This run uses the IHP SG13G2 PDK with a modified .lib file. The gates' delay, capacitance and power values were changed, so the results differ from those of the original IHP SG13G2. The other PDK files (.lef, .gds, wire RC) are unchanged.

**config.mk**
```make
export PLATFORM = ihp-sg13g2
export DESIGN_NAME = fetch_queue
export DESIGN_NICKNAME = d
export VERILOG_FILES = /design/src/rtl/fetch_pkg.sv /design/src/rtl/fetch_queue_chk.sv /design/src/rtl/fq_storage.sv /design/src/rtl/fetch_queue.sv
export SDC_FILE = /design/constraint.sdc
export NUM_CORES = 2
export LEC_CHECK = 0
export BUFFER_PORTS_ARGS = -buffer_cell sg13g2_buf_2
export CELL_PAD_IN_SITES_DETAIL_PLACEMENT = 1
export CELL_PAD_IN_SITES_GLOBAL_PLACEMENT = 1
export CORE_ASPECT_RATIO = 1.1
export CORE_MARGIN = 20
export CORE_UTILIZATION = 45
export DETAILED_ROUTE_END_ITERATION = 16
export GPL_ROUTABILITY_DRIVEN = 0
export LIB_FILES = /design/modified/sg13g2_stdcell_typ_1p20V_25C.lib
export PLACE_DENSITY = 0.87
export SLEW_MARGIN = 20
export SYNTH_ARGS = -nofsm -noshare
export SYNTH_HDL_FRONTEND = slang
export SYNTH_SLANG_ARGS = --single-unit
```
**constraint.sdc**
```tcl
create_clock -name clk -period 4 [get_ports clk]
set_clock_uncertainty 0.1 [all_clocks]
set_input_delay 0.2 -clock clk [delete_from_list [all_inputs] [get_ports clk]]
set_output_delay 0.2 -clock clk [all_outputs]
set_load 0.01 [all_outputs]
```
**src/rtl/fetch_pkg.sv**
```systemverilog
// Shared definitions for the fetch queue: default widths and depth, the queue
// entry layout and the pointer-width helper.
package fetch_pkg;

  localparam int ADDR_W_DEF = 64;
  localparam int INSN_W_DEF = 32;
  localparam int DEPTH_DEF  = 8;

  typedef struct packed {
    logic [ADDR_W_DEF-1:0] pc;
    logic [INSN_W_DEF-1:0] instr;
  } fq_entry_t;

  function automatic int ptr_w(input int depth);
    return $clog2(depth);
  endfunction

endpackage

```
**src/rtl/fetch_queue_chk.sv**
```systemverilog
// Protocol checker for the fetch queue input side: slot1 may never be fetched
// without slot0.
module fetch_queue_chk (
  input logic       clk,
  input logic       rst_n,
  input logic [1:0] in_valid
);

  ap_no_lone_slot1: assert property (@(posedge clk) disable iff (!rst_n)
                                     in_valid != 2'b10);

endmodule

```
**src/rtl/fq_storage.sv**
```systemverilog
// Register-based entry storage with two write ports and two combinational read
// ports. Contents are deliberately not reset; validity is tracked by the owner.
module fq_storage
  import fetch_pkg::*;
#(
  parameter int DEPTH  = DEPTH_DEF,
  parameter int ADDR_W = ADDR_W_DEF,
  parameter int INSN_W = INSN_W_DEF
) (
  input  logic                      clk,
  input  logic                      we0,
  input  logic                      we1,
  input  logic [ptr_w(DEPTH)-1:0]   waddr0,
  input  logic [ptr_w(DEPTH)-1:0]   waddr1,
  input  logic [ADDR_W-1:0]         wpc0,
  input  logic [ADDR_W-1:0]         wpc1,
  input  logic [INSN_W-1:0]         winstr0,
  input  logic [INSN_W-1:0]         winstr1,
  input  logic [ptr_w(DEPTH)-1:0]   raddr0,
  input  logic [ptr_w(DEPTH)-1:0]   raddr1,
  output logic [ADDR_W-1:0]         rpc0,
  output logic [ADDR_W-1:0]         rpc1,
  output logic [INSN_W-1:0]         rinstr0,
  output logic [INSN_W-1:0]         rinstr1
);

  logic [ADDR_W-1:0] pc_mem_r    [DEPTH];
  logic [INSN_W-1:0] instr_mem_r [DEPTH];

  // Write ports; the two addresses are always distinct (tail and tail+1).
  always_ff @(posedge clk) begin
    if (we0) begin
      pc_mem_r[waddr0]    <= wpc0;
      instr_mem_r[waddr0] <= winstr0;
    end
    if (we1) begin
      pc_mem_r[waddr1]    <= wpc1;
      instr_mem_r[waddr1] <= winstr1;
    end
  end

  assign rpc0    = pc_mem_r[raddr0];
  assign rpc1    = pc_mem_r[raddr1];
  assign rinstr0 = instr_mem_r[raddr0];
  assign rinstr1 = instr_mem_r[raddr1];

endmodule

```
**src/rtl/fetch_queue.sv**
```systemverilog
// Dual-issue instruction fetch queue: up to two pushes and two pops per cycle,
// flush redirect, program-order delivery of head and head+1 to decode.
module fetch_queue
  import fetch_pkg::*;
#(
  parameter int DEPTH  = DEPTH_DEF,
  parameter int ADDR_W = ADDR_W_DEF,
  parameter int INSN_W = INSN_W_DEF
) (
  input  logic                    clk,
  input  logic                    rst_n,
  input  logic [1:0]              in_valid,
  input  logic [ADDR_W-1:0]       in_pc,
  input  logic [INSN_W-1:0]       in_instr0,
  input  logic [INSN_W-1:0]       in_instr1,
  output logic                    in_ready,
  output logic [1:0]              out_valid,
  output logic [ADDR_W-1:0]       out_pc0,
  output logic [ADDR_W-1:0]       out_pc1,
  output logic [INSN_W-1:0]       out_instr0,
  output logic [INSN_W-1:0]       out_instr1,
  input  logic [1:0]              out_take,
  input  logic                    flush,
  output logic [ptr_w(DEPTH):0]   count
);

  localparam int PW = ptr_w(DEPTH);
  localparam int CW = PW + 1;
  localparam logic [CW-1:0] ZERO_C  = {CW{1'b0}};
  localparam logic [CW-1:0] ONE_C   = CW'(32'd1);
  localparam logic [CW-1:0] TWO_C   = CW'(32'd2);
  localparam logic [CW-1:0] DEPTH_C = CW'(DEPTH);
  localparam logic [PW-1:0] PTR_ONE = PW'(32'd1);

  logic [PW-1:0]     head_r, tail_r, head_nxt_s, tail_nxt_s, head_p1_s, tail_p1_s;
  logic [CW-1:0]     count_r, count_nxt_s, push_n_s, pop_n_s, take_req_s;
  logic              in_ready_r, in_ready_nxt_s;
  logic [1:0]        out_valid_r, out_valid_nxt_s;
  logic              we0_s, we1_s;
  logic [ADDR_W-1:0] rpc0_s, rpc1_s;
  logic [INSN_W-1:0] rinstr0_s, rinstr1_s;

  assign head_p1_s = head_r + PTR_ONE;
  assign tail_p1_s = tail_r + PTR_ONE;

  // Push/pop amounts, pointer and occupancy next state; flush overrides all.
  always_comb begin
    push_n_s        = ZERO_C;
    take_req_s      = ZERO_C;
    pop_n_s         = ZERO_C;
    head_nxt_s      = head_r;
    tail_nxt_s      = tail_r;
    count_nxt_s     = count_r;
    we0_s           = 1'b0;
    we1_s           = 1'b0;
    in_ready_nxt_s  = 1'b1;
    out_valid_nxt_s = 2'b00;

    if (in_ready_r) begin
      case (in_valid)
        2'b01:   push_n_s = ONE_C;
        2'b11:   push_n_s = TWO_C;
        default: push_n_s = ZERO_C;
      endcase
    end else begin
      push_n_s = ZERO_C;
    end

    // out_take of 3 is clamped to 2, then to the current occupancy
    case (out_take)
      2'b00:   take_req_s = ZERO_C;
      2'b01:   take_req_s = ONE_C;
      default: take_req_s = TWO_C;
    endcase
    pop_n_s = (take_req_s > count_r) ? count_r : take_req_s;

    if (flush) begin
      head_nxt_s  = {PW{1'b0}};
      tail_nxt_s  = {PW{1'b0}};
      count_nxt_s = ZERO_C;
      we0_s       = 1'b0;
      we1_s       = 1'b0;
    end else begin
      head_nxt_s  = head_r + pop_n_s[PW-1:0];
      tail_nxt_s  = tail_r + push_n_s[PW-1:0];
      count_nxt_s = count_r + push_n_s - pop_n_s;
      we0_s       = (push_n_s != ZERO_C);
      we1_s       = (push_n_s == TWO_C);
    end

    in_ready_nxt_s = ((DEPTH_C - count_nxt_s) >= TWO_C);
    if (count_nxt_s == ZERO_C) begin
      out_valid_nxt_s = 2'b00;
    end else if (count_nxt_s == ONE_C) begin
      out_valid_nxt_s = 2'b01;
    end else begin
      out_valid_nxt_s = 2'b11;
    end
  end

  // Pointer, occupancy and status registers.
  always_ff @(posedge clk or negedge rst_n) begin
    if (!rst_n) begin
      head_r      <= {PW{1'b0}};
      tail_r      <= {PW{1'b0}};
      count_r     <= ZERO_C;
      in_ready_r  <= 1'b1;
      out_valid_r <= 2'b00;
    end else begin
      head_r      <= head_nxt_s;
      tail_r      <= tail_nxt_s;
      count_r     <= count_nxt_s;
      in_ready_r  <= in_ready_nxt_s;
      out_valid_r <= out_valid_nxt_s;
    end
  end

  fq_storage #(
    .DEPTH  (DEPTH),
    .ADDR_W (ADDR_W),
    .INSN_W (INSN_W)
  ) u_storage (
    .clk     (clk),
    .we0     (we0_s),
    .we1     (we1_s),
    .waddr0  (tail_r),
    .waddr1  (tail_p1_s),
    .wpc0    (in_pc),
    .wpc1    (in_pc + ADDR_W'(32'd4)),
    .winstr0 (in_instr0),
    .winstr1 (in_instr1),
    .raddr0  (head_r),
    .raddr1  (head_p1_s),
    .rpc0    (rpc0_s),
    .rpc1    (rpc1_s),
    .rinstr0 (rinstr0_s),
    .rinstr1 (rinstr1_s)
  );

  fetch_queue_chk u_chk (
    .clk      (clk),
    .rst_n    (rst_n),
    .in_valid (in_valid)
  );

  assign in_ready   = in_ready_r;
  assign out_valid  = out_valid_r;
  assign count      = count_r;
  assign out_pc0    = out_valid_r[0] ? rpc0_s    : {ADDR_W{1'b0}};
  assign out_instr0 = out_valid_r[0] ? rinstr0_s : {INSN_W{1'b0}};
  assign out_pc1    = out_valid_r[1] ? rpc1_s    : {ADDR_W{1'b0}};
  assign out_instr1 = out_valid_r[1] ? rinstr1_s : {INSN_W{1'b0}};

endmodule

```
**ihp-sg13g2_excerpts/config.mk**
```make
# Excerpt of ihp-sg13g2/config.mk
# A value set with ?= is a default, which the design's own settings replace.
export DONT_USE_CELLS += \
sg13g2_lgcp_1 \
sg13g2_sighold \
sg13g2_slgcp_1 \
sg13g2_dfrbp_2
export CORE_MARGIN ?= 17.5
export PLACE_DENSITY ?= 0.65
export MIN_ROUTING_LAYER    ?= Metal2
export MAX_ROUTING_LAYER    ?= Metal5
```
**ihp-sg13g2_excerpts/tech.lef**
```lef
# Excerpt of ihp-sg13g2/lef/sg13g2_tech.lef
LAYER Metal1
  TYPE ROUTING ;
  DIRECTION HORIZONTAL ;
  PITCH 0.42 ;
  WIDTH 0.16 ;
END Metal1
LAYER Metal2
  TYPE ROUTING ;
  DIRECTION VERTICAL ;
  PITCH 0.48 ;
  WIDTH 0.20 ;
END Metal2
LAYER Metal3
  TYPE ROUTING ;
  DIRECTION HORIZONTAL ;
  PITCH 0.42 ;
  WIDTH 0.20 ;
END Metal3
LAYER Metal4
  TYPE ROUTING ;
  DIRECTION VERTICAL ;
  PITCH 0.48 ;
  WIDTH 0.20 ;
END Metal4
LAYER Metal5
  TYPE ROUTING ;
  DIRECTION HORIZONTAL ;
  PITCH 0.42 ;
  WIDTH 0.20 ;
END Metal5
# Excerpt of ihp-sg13g2/lef/sg13g2_stdcell.lef
SITE CoreSite
  CLASS CORE ;
  SIZE 0.48 BY 3.78 ;
END CoreSite
```
**ihp-sg13g2_excerpts/setRC.tcl**
```tcl
# Excerpt of ihp-sg13g2/setRC.tcl
# Resistance in kohm and capacitance in pF, per um of wire. Final timing uses extracted values instead.
set_layer_rc -layer Metal2 -resistance 2.53519E-03 -capacitance 1.69121E-04
set_layer_rc -layer Metal3 -resistance 1.54329E-03 -capacitance 1.82832E-04
set_layer_rc -layer Metal4 -resistance 6.31424E-04 -capacitance 1.66454E-04
set_layer_rc -layer Metal5 -resistance 6.84051E-04 -capacitance 8.57431E-05
set_wire_rc -signal -resistance 2.07259E-03 -capacitance 1.73072E-04
set_wire_rc -clock -resistance 2.48603E-03 -capacitance 1.44812E-04
```
**ihp-sg13g2_excerpts/modified/cells.lib**
```liberty
/* Modified .lib (not the original IHP SG13G2 values) */
/* Excerpt of the modified library that the flow read. Cells: for some kinds of gate, the type with
   the most instances after synthesis. Some cells of the worst setup path after synthesis are
   included. Delay tables are given for some arcs of that path, cut to the rows and columns near its
   slews and loads. Where several tables fit an arc's edges, the slowest sets its delay; tables that
   set no delay on this path are left out. The other tables are samples, cut to their first index
   points. Everything else is left out. */
/* /design/modified/sg13g2_stdcell_typ_1p20V_25C.lib (modified) */
library (sg13g2_stdcell_typ_1p20V_25C) {
  delay_model : table_lookup;
  capacitive_load_unit (1,pf);
  leakage_power_unit : "1pW";
  time_unit : "1ns";
  voltage_unit : "1V";
  nom_voltage : 1.2;
  power_lut_template (POWER_7x7ds1) {
    variable_1 : input_transition_time;
    variable_2 : total_output_net_capacitance;
  }
  lu_table_template (TIMING_DELAY_7x7ds1) {
    variable_1 : input_net_transition;
    variable_2 : total_output_net_capacitance;
  }
  power_lut_template (passive_POWER_7x1ds1) {
    variable_1 : input_transition_time;
  }
  cell (sg13g2_a221oi_1) {
    area : 14.5152;
    cell_leakage_power : 299.926;
    pin (Y) {
      direction : "output";
      function : "!((A1*A2)+(B1*B2)+C1)";
      max_capacitance : 0.3;
      timing () {
        related_pin : "B1";
        timing_sense : negative_unate;
        timing_type : combinational;
        when : "(A1 * !A2 * B2 * !C1)";
        cell_rise (TIMING_DELAY_7x7ds1) {
          index_1 ("0.0186, 0.0966");
          index_2 ("0.001, 0.0234");
          values ( \
            "0.0887551, 0.275496", \
            "0.113558, 0.303134" \
          );
        }
      }
    }
    pin (A1) {
      direction : "input";
      capacitance : 0.00314454;
    }
    pin (A2) {
      direction : "input";
      capacitance : 0.00318262;
    }
    pin (B1) {
      direction : "input";
      capacitance : 0.0031;
    }
    pin (B2) {
      direction : "input";
      capacitance : 0.00320183;
    }
    pin (C1) {
      direction : "input";
      capacitance : 0.00302725;
    }
  }
  cell (sg13g2_and2_1) {
    area : 9.072;
    cell_leakage_power : 282.101;
    pin (X) {
      direction : "output";
      function : "(A*B)";
      max_capacitance : 0.3;
    }
    pin (A) {
      direction : "input";
      capacitance : 0.00320363;
    }
    pin (B) {
      direction : "input";
      capacitance : 0.00319551;
    }
  }
  cell (sg13g2_and3_1) {
    area : 12.7008;
    pin (X) {
      direction : "output";
      function : "(A*B*C)";
      max_capacitance : 0.3;
      timing () {
        related_pin : "C";
        timing_sense : positive_unate;
        timing_type : combinational;
        cell_rise (TIMING_DELAY_7x7ds1) {
          index_1 ("0.0186, 0.0966");
          index_2 ("0.001, 0.0234");
          values ( \
            "0.108114, 0.18724", \
            "0.1386, 0.218412" \
          );
        }
      }
    }
    pin (A) {
      direction : "input";
      capacitance : 0.00319501;
    }
    pin (B) {
      direction : "input";
      capacitance : 0.00316816;
    }
    pin (C) {
      direction : "input";
      capacitance : 0.00317832;
    }
  }
  cell (sg13g2_buf_1) {
    area : 7.2576;
    cell_leakage_power : 118.039;
    pin (X) {
      direction : "output";
      function : "A";
      max_capacitance : 0.3;
    }
    pin (A) {
      direction : "input";
      capacitance : 0.002535;
    }
  }
  cell (sg13g2_buf_2) {
    area : 9.072;
    pin (X) {
      direction : "output";
      function : "A";
      max_capacitance : 0.6;
      timing () {
        related_pin : "A";
        timing_sense : positive_unate;
        timing_type : combinational;
        cell_fall (TIMING_DELAY_7x7ds1) {
          index_1 ("0.0186, 0.0966");
          index_2 ("0.001, 0.0468");
          values ( \
            "0.0457858, 0.091926", \
            "0.0729965, 0.120112" \
          );
        }
      }
    }
    pin (A) {
      direction : "input";
      capacitance : 0.00293357;
    }
  }
  cell (sg13g2_dfrbpq_1) {
    area : 48.9888;
    cell_leakage_power : 883.193;
    pin (Q) {
      direction : "output";
      function : "IQ";
      max_capacitance : 0.3;
      timing () {
        related_pin : "CLK";
        timing_sense : non_unate;
        timing_type : rising_edge;
        cell_rise (TIMING_DELAY_7x7ds1) {
          index_1 ("0.0186, 0.0966, 0.174");
          index_2 ("0.001, 0.0234");
          values ( \
            "0.118797, 0.168383", \
            "0.147351, 0.197374", \
            "0.16686, 0.21679" \
          );
        }
      }
    }
    pin (CLK) {
      direction : "input";
      capacitance : 0.00279738;
      internal_power () {
        rise_power (passive_POWER_7x1ds1) {
          index_1 ("0.0186, 0.0966, 0.174");
          values ( \
            "0.00684902, 0.00660951, 0.00662588" \
          );
        }
      }
    }
    pin (D) {
      direction : "input";
      capacitance : 0.00143382;
    }
    pin (RESET_B) {
      direction : "input";
      capacitance : 0.00513753;
    }
    ff (IQ,IQN) {
      clear : "RESET_B'";
      clocked_on : "CLK";
      next_state : "D";
    }
  }
  cell (sg13g2_inv_1) {
    area : 5.4432;
    cell_leakage_power : 68.0435;
    pin (Y) {
      direction : "output";
      function : "!(A)";
      max_capacitance : 0.3;
      timing () {
        related_pin : "A";
        timing_sense : negative_unate;
        timing_type : combinational;
        cell_rise (TIMING_DELAY_7x7ds1) {
          index_1 ("0.0186, 0.0966, 0.174");
          index_2 ("0.001, 0.0234, 0.039");
          values ( \
            "0.0143953, 0.0594278, 0.0896959", \
            "0.0278834, 0.0891653, 0.120639", \
            "0.0346215, 0.112721, 0.147866" \
          );
        }
      }
    }
    pin (A) {
      direction : "input";
      capacitance : 0.00286745;
    }
  }
  cell (sg13g2_mux4_1) {
    area : 38.1024;
    cell_leakage_power : 441.726;
    pin (X) {
      direction : "output";
      function : "(A0*(!S0*!S1))+(A1*(S0*!S1))+(A2*(!S0*S1))+(A3*(S0*S1))";
      max_capacitance : 0.3;
      timing () {
        related_pin : "A0";
        timing_sense : positive_unate;
        timing_type : combinational;
        cell_rise (TIMING_DELAY_7x7ds1) {
          index_1 ("0.0186, 0.0966");
          index_2 ("0.001, 0.0234, 0.039");
          values ( \
            "0.09762, 0.154194, 0.186121", \
            "0.121017, 0.177687, 0.209625" \
          );
        }
      }
      internal_power () {
        related_pin : "S1";
        rise_power (POWER_7x7ds1) {
          index_1 ("0.0186, 0.0966");
          index_2 ("0.001, 0.0234");
          values ( \
            "0.00646973, 0.00673003", \
            "0.00672499, 0.00704027" \
          );
        }
      }
    }
    pin (A0) {
      direction : "input";
      capacitance : 0.00303282;
    }
    pin (A1) {
      direction : "input";
      capacitance : 0.00300812;
    }
    pin (A2) {
      direction : "input";
      capacitance : 0.00303134;
    }
    pin (A3) {
      direction : "input";
      capacitance : 0.00309866;
    }
    pin (S0) {
      direction : "input";
      capacitance : 0.00899117;
    }
    pin (S1) {
      direction : "input";
      capacitance : 0.00546967;
    }
  }
  cell (sg13g2_nand2_1) {
    area : 7.2576;
    cell_leakage_power : 107.244;
    pin (Y) {
      direction : "output";
      function : "!(A*B)";
      max_capacitance : 0.3;
    }
    pin (A) {
      direction : "input";
      capacitance : 0.0032611;
    }
    pin (B) {
      direction : "input";
      capacitance : 0.00336528;
    }
  }
  cell (sg13g2_nand4_1) {
    area : 10.8864;
    pin (Y) {
      direction : "output";
      function : "!(A*B*C*D)";
      max_capacitance : 0.3;
      timing () {
        related_pin : "C";
        timing_sense : negative_unate;
        timing_type : combinational;
        cell_fall (TIMING_DELAY_7x7ds1) {
          index_1 ("0.0186, 0.0966, 0.174");
          index_2 ("0.001, 0.0234");
          values ( \
            "0.061768, 0.200549", \
            "0.0817752, 0.22394", \
            "0.0957551, 0.244273" \
          );
        }
      }
    }
    pin (A) {
      direction : "input";
      capacitance : 0.00324426;
    }
    pin (B) {
      direction : "input";
      capacitance : 0.00340168;
    }
    pin (C) {
      direction : "input";
      capacitance : 0.00342285;
    }
    pin (D) {
      direction : "input";
      capacitance : 0.00338925;
    }
  }
  cell (sg13g2_nor2_1) {
    area : 7.2576;
    cell_leakage_power : 112.776;
    pin (Y) {
      direction : "output";
      function : "!(A+B)";
      max_capacitance : 0.3;
    }
    pin (A) {
      direction : "input";
      capacitance : 0.00334475;
    }
    pin (B) {
      direction : "input";
      capacitance : 0.00321097;
    }
  }
  cell (sg13g2_nor4_1) {
    area : 10.8864;
    pin (Y) {
      direction : "output";
      function : "!(A+B+C+D)";
      max_capacitance : 0.3;
      timing () {
        related_pin : "C";
        timing_sense : negative_unate;
        timing_type : combinational;
        cell_rise (TIMING_DELAY_7x7ds1) {
          index_1 ("0.0186, 0.0966");
          index_2 ("0.001, 0.0234, 0.039");
          values ( \
            "0.122039, 0.455685, 0.684825", \
            "0.151957, 0.487984, 0.717917" \
          );
        }
      }
    }
    pin (A) {
      direction : "input";
      capacitance : 0.00328543;
    }
    pin (B) {
      direction : "input";
      capacitance : 0.0033033;
    }
    pin (C) {
      direction : "input";
      capacitance : 0.00326956;
    }
    pin (D) {
      direction : "input";
      capacitance : 0.00311585;
    }
  }
  cell (sg13g2_o21ai_1) {
    area : 9.072;
    cell_leakage_power : 139.304;
    pin (Y) {
      direction : "output";
      function : "!((A1+A2)*B1)";
      max_capacitance : 0.3;
      timing () {
        related_pin : "A2";
        timing_sense : negative_unate;
        timing_type : combinational;
        cell_fall (TIMING_DELAY_7x7ds1) {
          index_1 ("0.0186, 0.0966");
          index_2 ("0.001, 0.0234");
          values ( \
            "0.0381427, 0.129663", \
            "0.0606886, 0.163679" \
          );
        }
      }
      internal_power () {
        related_pin : "B1";
        rise_power (POWER_7x7ds1) {
          index_1 ("0.0186, 0.0966");
          index_2 ("0.001, 0.0234");
          values ( \
            "0.00169162, 0.0022046", \
            "0.00153842, 0.00196884" \
          );
        }
      }
    }
    pin (A1) {
      direction : "input";
      capacitance : 0.00397843;
    }
    pin (A2) {
      direction : "input";
      capacitance : 0.00394191;
    }
    pin (B1) {
      direction : "input";
      capacitance : 0.00378736;
    }
  }
  cell (sg13g2_or2_1) {
    area : 9.072;
    cell_leakage_power : 109.15;
    pin (X) {
      direction : "output";
      function : "(A+B)";
      max_capacitance : 0.3;
    }
    pin (A) {
      direction : "input";
      capacitance : 0.00338219;
    }
    pin (B) {
      direction : "input";
      capacitance : 0.00314705;
    }
  }
  cell (sg13g2_or3_1) {
    area : 12.7008;
    pin (X) {
      direction : "output";
      function : "(A+B+C)";
      max_capacitance : 0.3;
      timing () {
        related_pin : "A";
        timing_sense : positive_unate;
        timing_type : combinational;
        cell_fall (TIMING_DELAY_7x7ds1) {
          index_1 ("0.0186, 0.0966");
          index_2 ("0.001, 0.0234");
          values ( \
            "0.119668, 0.187118", \
            "0.143976, 0.211565" \
          );
        }
      }
    }
    pin (A) {
      direction : "input";
      capacitance : 0.0035541;
    }
    pin (B) {
      direction : "input";
      capacitance : 0.00346285;
    }
    pin (C) {
      direction : "input";
      capacitance : 0.00329222;
    }
  }
  cell (sg13g2_tiehi) {
    area : 7.2576;
    cell_leakage_power : 79.5506;
    pin (L_HI) {
      direction : "output";
      function : "1";
    }
  }
  cell (sg13g2_xnor2_1) {
    area : 14.5152;
    cell_leakage_power : 301.889;
    pin (Y) {
      direction : "output";
      function : "!(A^B)";
      max_capacitance : 0.3;
      timing () {
        related_pin : "A";
        timing_sense : non_unate;
        timing_type : combinational;
        cell_rise (TIMING_DELAY_7x7ds1) {
          index_1 ("0.0186, 0.0966, 0.174");
          index_2 ("0.001, 0.0234");
          values ( \
            "0.0663632, 0.227426", \
            "0.0999641, 0.266671", \
            "0.120838, 0.300568" \
          );
        }
      }
    }
    pin (A) {
      direction : "input";
      capacitance : 0.00730833;
    }
    pin (B) {
      direction : "input";
      capacitance : 0.0066148;
    }
  }
}
```
(results with the modified .lib)
== After elaboration in Yosys (flattened, before gate mapping) ==
Memory sizes are Yosys's and may differ from the RTL's.
Cells that the tools add are included.

* Register bits: 13
* Latch bits: 0
* Bits in writable memories: 768
* ROM bits: 0
* Input port bits: 135
* Output and inout port bits: 199
* Memories kept: 2

* Add/sub/neg operators: 8
* $mul: 0
* Div/mod/pow operators: 0
* Order comparisons: 2
* Eq/ne operators: 5
* Shift-type cells: 0
* Mux-type cells: 19
* Bitwise gates (word level): 0
* Reduce and logical (&&, ||, !) cells: 3

{| class="wikitable"
|+ Memory list
! memory !! words !! width !! rd ports !! clocked after Yosys merged registers in !! wr ports !! line !! RTL
|-
| u_storage.pc_mem_r || 8 || 64 || 2 || 0 || 2 || fq_storage.sv:27 || <nowiki>logic [ADDR_W-1:0] pc_mem_r [DEPTH];</nowiki>
|-
| u_storage.instr_mem_r || 8 || 32 || 2 || 0 || 2 || fq_storage.sv:28 || <nowiki>logic [INSN_W-1:0] instr_mem_r [DEPTH];</nowiki>
|}

{| class="wikitable"
|+ Operators with widths
! cell !! number
|-
| 64-bit two-way mux || 2
|-
| 64-bit by 3-bit adder with 64-bit output, second input constant || 1
|-
| 32-bit two-way mux || 2
|-
| 4-bit two-way mux || 3
|-
| 2-bit case mux with 2 select lines || 2
|-
| 3-bit by 1-bit adder with 3-bit output, second input constant || 2
|-
| 3-bit adder || 2
|-
| 1-bit two-way mux || 6
|-
| 3-bit two-way mux || 2
|-
| 4-bit adder || 1
|-
| 2-bit by 1-bit equality test with 1-bit output, second input constant || 2
|-
| 4-bit by 1-bit equality test with 1-bit output, second input constant || 1
|-
| 4-bit by 2-bit equality test with 1-bit output, second input constant || 1
|-
| 4-bit by 2-bit greater-or-equal comparator with 1-bit output, second input constant || 1
|-
| 4-bit greater-than comparator || 1
|-
| 4-bit zero test || 1
|-
| 2-bit two-way mux || 2
|-
| 4-bit nonzero test || 1
|-
| 4-bit subtractor || 1
|-
| 4-bit subtractor, first input constant || 1
|-
| 2-bit equality test, second input constant || 1
|-
| 2-bit zero test || 1
|}

== Logic depth before layout (Yosys ltp) ==
* Word-level depth: 9
* Mapped depth: 14

== Hierarchy ==
From an unflattened synthesis, not the netlist that was laid out.

* Cells, all modules: 4,116
* Area total of the unflattened synthesis: 94,305.2 um2

{| class="wikitable"
|+ By module, submodules not included
! module !! times used !! cells each !! area each (um2)
|-
| fq_storage || 1 || 3,607 || 88,804.0
|-
| fetch_queue || 1 || 509 || 5,501.2
|}

== Worst setup path after synthesis ==
OpenSTA, ideal clock, no wires.

* Path type: input to register
* From: input in_pc[4]
* To: memory u_storage.pc_mem_r[0][57] (netlist name)
* Arrival: 1,512 ps
* Slack: 2,284 ps
* Stages: 14
* Cell sequence: buf_8 -> and4_1 -> buf_2 -> nand4_1 -> buf_4 -> or3_1 -> buf_2 -> nor4_1 -> buf_2 -> and3_1 -> buf_4 -> buf_8 -> o21ai_1 -> a221oi_1

{| class="wikitable"
|+ RTL lines
! element !! line !! RTL
|-
| from (decl) || fetch_queue.sv:13 || <nowiki>input logic [ADDR_W-1:0] in_pc,</nowiki>
|-
| to (decl) || fq_storage.sv:27 ||
|}

== Worst setup path in the final report ==
* From: register head_r[1]
* To: output out_pc1[47]

* Cells in the longest elaborated chain, start to end: 3

{| class="wikitable"
|+ Ends and longest elaborated chain
! element !! line !! RTL
|-
| from (decl) || fetch_queue.sv:35 || <nowiki>logic [PW-1:0] head_r, tail_r, head_nxt_s, tail_nxt_s, head_p1_s, tail_p1_s;</nowiki>
|-
| from (signal assigned) || fetch_queue.sv:104 || <nowiki>head_r <= {PW{1'b0}};</nowiki>
|-
| from (signal assigned) || fetch_queue.sv:110 || <nowiki>head_r <= head_nxt_s;</nowiki>
|-
| 3-bit by 1-bit adder with 3-bit output || fetch_queue.sv:43 || <nowiki>assign head_p1_s = head_r + PTR_ONE;</nowiki>
|-
| memory read 8 x 64 bit || n/a ||
|-
| 64-bit two-way mux || fetch_queue.sv:151 || <nowiki>assign out_pc1 = out_valid_r[1] ? rpc1_s : {ADDR_W{1'b0}};</nowiki>
|-
| to (decl) || fetch_queue.sv:19 || <nowiki>output logic [ADDR_W-1:0] out_pc1,</nowiki>
|}

Every way passes these cells.

== The excerpt's cells in the synthesized netlist ==
{| class="wikitable"
|+ Cells by type
! cell !! number !! area of all instances (um2)
|-
| dfrbpq_1 || 781 || 38,260.3
|-
| o21ai_1 || 739 || 6,704.2
|-
| buf_1 || 608 || 4,412.6
|-
| nor2_1 || 485 || 3,519.9
|-
| a221oi_1 || 427 || 6,198.0
|-
| mux4_1 || 364 || 13,869.3
|-
| inv_1 || 337 || 1,834.4
|-
| nand2_1 || 240 || 1,741.8
|-
| and2_1 || 221 || 2,004.9
|-
| buf_2 || 110 || 997.9
|-
| xnor2_1 || 13 || 188.7
|-
| nor4_1 || 13 || 141.5
|-
| and3_1 || 11 || 139.7
|-
| nand4_1 || 9 || 98.0
|-
| or2_1 || 9 || 81.6
|-
| or3_1 || 5 || 63.5
|-
| tiehi || 1 || 7.3
|-
| other types (18) || 739 || 9,375.2
|-
| all cells || 5,112 || 89,638.8
|}

== Slew, load and delay along the worst setup path after synthesis ==
OpenSTA, ideal clock, no wires.

* Path type: input to register
* Arrival at the input port: 0.2000 ns

{| class="wikitable"
|+ Arc by arc
! cell !! pins !! transitions !! input slew (ns) !! load capacitance (pF) !! cell delay (ns)
|-
| buf_8 || A to X || rise to rise || 0.0000 || 0.0163 || 0.0396
|-
| and4_1 || C to X || rise to rise || 0.0156 || 0.0030 || 0.1491
|-
| buf_2 || A to X || rise to rise || 0.0405 || 0.0176 || 0.0690
|-
| nand4_1 || C to Y || rise to fall || 0.0359 || 0.0040 || 0.0847
|-
| buf_4 || A to X || fall to fall || 0.0706 || 0.0287 || 0.0801
|-
| or3_1 || A to X || fall to fall || 0.0285 || 0.0029 || 0.1284
|-
| buf_2 || A to X || fall to fall || 0.0315 || 0.0298 || 0.0794
|-
| nor4_1 || C to Y || fall to rise || 0.0432 || 0.0030 || 0.1611
|-
| buf_2 || A to X || rise to rise || 0.1437 || 0.0197 || 0.1033
|-
| and3_1 || C to X || rise to rise || 0.0416 || 0.0043 || 0.1289
|-
| buf_4 || A to X || rise to rise || 0.0408 || 0.0303 || 0.0801
|-
| buf_8 || A to X || rise to rise || 0.0358 || 0.0340 || 0.0579
|-
| o21ai_1 || A2 to Y || rise to fall || 0.0233 || 0.0031 || 0.0482
|-
| a221oi_1 || B1 to Y || fall to rise || 0.0492 || 0.0014 || 0.1020
|}

* Arrival: 1.5117 ns
* Required time: 3.7962 ns
* Slack: 2.2844 ns

(results with the modified .lib)
==> summary.md <==
| Metric | Value |
|---|---|
| Iteration-0 DRC Markers | `~4700` |
| Mapped Area | `roughly 90000 sq um` |
| Critical path data required time | `3.70 ns` |
| Register bit total from synthesis | `a little under 800` |
| Vias | `around 50000` |
| N_diodes | `0` |
| Minimum clock period | `roughly 3.0 ns` |
| Synth top area cells | `dfrbpq_1 43%, mux4_1 15%, o21ai_1 7.5%` |
| Crit. Startpoint | `head_r[1]$_DFF_PN0_` |
| Vias per inst | `roughly 7.7` |
| Critical-path cell list | `buf_2 -> buf_1 -> buf_1 -> buf_1 -> buf_1 -> buf_1 -> buf_1 -> mux4_1 -> mux2_1 -> and2_1 -> buf_2` |
| TritonCTS clock tree | `built` |
| Yosys top cell area share | `a little over two fifths` |
| Crit path depth | `11` |
| Internal power | `around 0.021 W` |
| Syn avg cell area | `approximately 18 sq um` |
| IO Port Bufs | `roughly 330` |
| Die area | `between 200000 and 250000 sq um` |
| Antenna-violating nets left | `0` |
| Worst Tran Pin Value | `around 1.0 ns` |
| Hold Buf Count CTS | `~150` |
| Drt pass-1 iters | `5` |
| Kind of critical path | `reg2out` |
| Crit path max fanout | `8` |
| R2R Path Start | `in_ready$_DFF_PN1_` |
| CTS root buf | `buf_16` |
| Main flop type after synthesis | `dfrbpq_1` |
| Effective utilization at floorplan | `between 40% and 50%` |
| Sw frac | `between 30% and 40%` |
| Layout area overhead | `18.48%` |
| Kind of cell adding the most delay to the critical path | `buffers and inverters` |
| Setup slack, reg-to-reg | `approximately 1.1 ns` |
| Ports | `between 300 and 400` |
| Yosys cell types | `35` |
| FMAX | `328.7 MHz` |
| Initial antenna violation count | `1` |
| Row count | `123` |
| Worst hold stages | `3` |
| Pwr dens | `roughly 300 nW/um^2` |
| Post-detail-place hpwl | `~210000 microns` |
| Warnings from Yosys | `1` |
| Worst slew margin | `between 50 and 60%` |
| Most frequent CP cell | `buf_1` |
| CP Capture Type | `output port` |
| Combinational power share | `38.6%` |
| Pins over their fanout limit | `1` |
| Register share of total power | `about 36%` |
| Postcts setup bufs | `0` |
| Worst setup endpoint | `out_pc1[47]` |
| Seq/Total Area, Yosys | `roughly 43%` |
| Post-CTS sizing | `0` |
| Worst vdd ir | `roughly 6700 uV` |
| Final setup fails | `0` |
| Post-synthesis instance total | `approximately 5100` |
| Critical path's largest stage delay | `roughly 0.32 ns` |
| Final setup TNS | `0 ns` |
| Crit share post-route | `76.07%` |
| Filler instances | `roughly 13000` |
| Slowest CP cell | `dfrbpq_1` |
| DRC viols | `0` |
| First-pass GRT wire length | `between 400000 and 500000 microns` |
| Status | `finished with violations` |
| Vias in the first global route | `about 48000` |
| Leading area contributor after synthesis | `dfrbpq_1` |
| Max cap viols | `0` |
| Max clock buf depth | `3` |
| Skew-Pair Late Insertion Delay | `about 0.28 ns` |
| CP arrival | `2.74 ns` |
| Pleak | `about 8000 nW` |
| Clock power frac | `between 20% and 30%` |
| Tapcells | `0` |
| Cells on worst reg2reg path | `10` |
| TritonCTS Buffers | `~120` |
| Net Sw Power | `around 0.011 W` |
| Failing checks | `fanout limit` |
| Startpoint types | `register` |
| GRT Util Overall | `15.37%` |
| Share of layout cells above drive strength 1 | `roughly 7.4%` |
| DRT Wirelength | `a little under 300000 microns` |
| Final hold slack | `approximately 0.084 ns` |
| HP Class | `in2reg` |
| GRT overflow | `0` |
| Reg2reg end | `u_storage.instr_mem_r[5][11]$_DFFE_PP_` |
| WL/cell | `around 45 microns` |
| Core Box Area | `around 200000 sq um` |
| Final Hold Viols | `0` |
| Pin count of the biggest net entering global routing | `17` |
| RSZ-0062 raised after global routing | `false` |
| Clock sink count | `a little under 800` |
| DIE WIDTH | `around 470 microns` |
| Layout Nets | `6615` |
| Htree depth | `4` |
| WP buf/inv | `8` |
| Clock transition at path regs | `about 0.02 ns` |
| Chip Height | `approximately 510 microns` |
| Final Max Tran Viols | `0` |
cells in the final DEF, fill, tap and decap left out, types with 221 or more instances in the layout:
| cell type | count |
|---|---|
| dfrbpq_1 | 781 |
| tiehi | 768 |
| o21ai_1 | 739 |
| buf_1 | 730 |
| nor2_1 | 485 |
| a221oi_1 | 427 |
| mux4_1 | 364 |
| buf_2 | 341 |
| inv_1 | 337 |
| a22oi_1 | 330 |
| nand2_1 | 240 |
| and2_1 | 221 |
power by group through the flow:
stage / Sequential [W] / Combinational (W) / Clock, W
after CTS: 0.0112 / 0.0121 / 0.00803
after global routing: 0.0115 / 0.0131 / 0.00832
final: 0.0113 / 0.0122 / 0.00812
after global placement: 0.0109 / 0.0114 / 0
after detailed placement: 0.0111 / 0.0118 / 0
after floorplan: 0.0104 / 0.00806 / 0
through the flow:
step                setup slack, ns  utilization, %  power (W)  instance area, sq um  std cells
floorplan                     2.284               -    0.01846                 95220       5879
global placement              1.096           49.52    0.02231                 97930       6215
detailed placement            1.056           49.52    0.02291                 97930       6215
CTS                          0.9103           53.72    0.03125                106200       6493
global route                 0.7994           53.72    0.03289                106200       6493
finish                       0.9573           53.72    0.03160                106200       6493
area by class of cell:
class | count | area, sq um | area share (%)
Clock buffer | 130 | 5875 | 5.531
Inverter | 337 | 1834 | 1.727
Multi-Input combinational cell | 3258 | 43860 | 41.30
Sequential cell | 781 | 38260 | 36.02
Tie cell | 768 | 5574 | 5.248
Timing Repair Buffer | 1219 | 10810 | 10.18
worst min path at each step:
stage,slack (ns),startpoint,to
5_1_grt,0.002,in_pc[6],u_storage.pc_mem_r[7][6]$_DFFE_PP_
6_report,0.08,in_pc[18],u_storage.pc_mem_r[2][18]$_DFFE_PP_
3_5_place_dp,0.13,u_storage.instr_mem_r[7][30]$_DFFE_PP_,u_storage.instr_mem_r[7][30]$_DFFE_PP_
4_1_cts,0.005,in_pc[18],u_storage.pc_mem_r[2][18]$_DFFE_PP_
2_1_floorplan,0.11,u_storage.instr_mem_r[7][10]$_DFFE_PP_,u_storage.instr_mem_r[7][10]$_DFFE_PP_
3_3_place_gp,0.12,u_storage.instr_mem_r[7][6]$_DFFE_PP_,u_storage.instr_mem_r[7][6]$_DFFE_PP_
synth_stat cells (5+ instances only):
cell type,number
dfrbpq_1,781
o21ai_1,739
buf_1,608
nor2_1,485
a221oi_1,427
mux4_1,364
inv_1,337
a22oi_1,330
nand2_1,240
and2_1,221
mux2_1,194
buf_2,110
a21oi_1,81
nor3_1,31
nand2b_1,24
nand3_1,15
a21o_1,14
buf_4,14
nor4_1,13
xnor2_1,13
and3_1,11
and4_1,10
nand4_1,9
nor2b_1,9
or2_1,9
nor4_2,5
or3_1,5
kinds of logic (layout without fill, tap and decap cells):
family	after synthesis	after routing	share of synthesized area [%]
flops	781	781	42.68
other cells	1	768	0.008096
compound gates	1592	1592	19.42
xor+xnor	14	14	0.2267
buf+inv	1072	1686	8.388
mux	558	558	19.40
simple gates	1094	1094	9.874
layer usage:
| layer | vias to the layer above | share of wire [%] | track usage [%] | routed length (microns) |
|---|---|---|---|---|
| Metal1 | 21820 | - | - | - |
| Metal2 | 24390 | 49 | 38.71 | 142000 |
| Metal3 | 3426 | 41 | 22.37 | 119000 |
| Metal4 | 69 | 10 | 2.162 | 30350 |
| Metal5 | - | 0.25 | 0 | 719 |
sequential cells by signal, indices dropped and copies added, names as in the netlist:
signal / cells
out_valid: 2
count: 4
u_storage.pc_mem_r: 512
u_storage.instr_mem_r: 256
head_r: 3
tail_r: 3
in_ready: 1
tightest hold or removal path: stages:
cell and delay, ns:
buf_2 0.09, nor2_1 0.10, a221oi_1 0.04
Power figures use the tool's default switching activity.
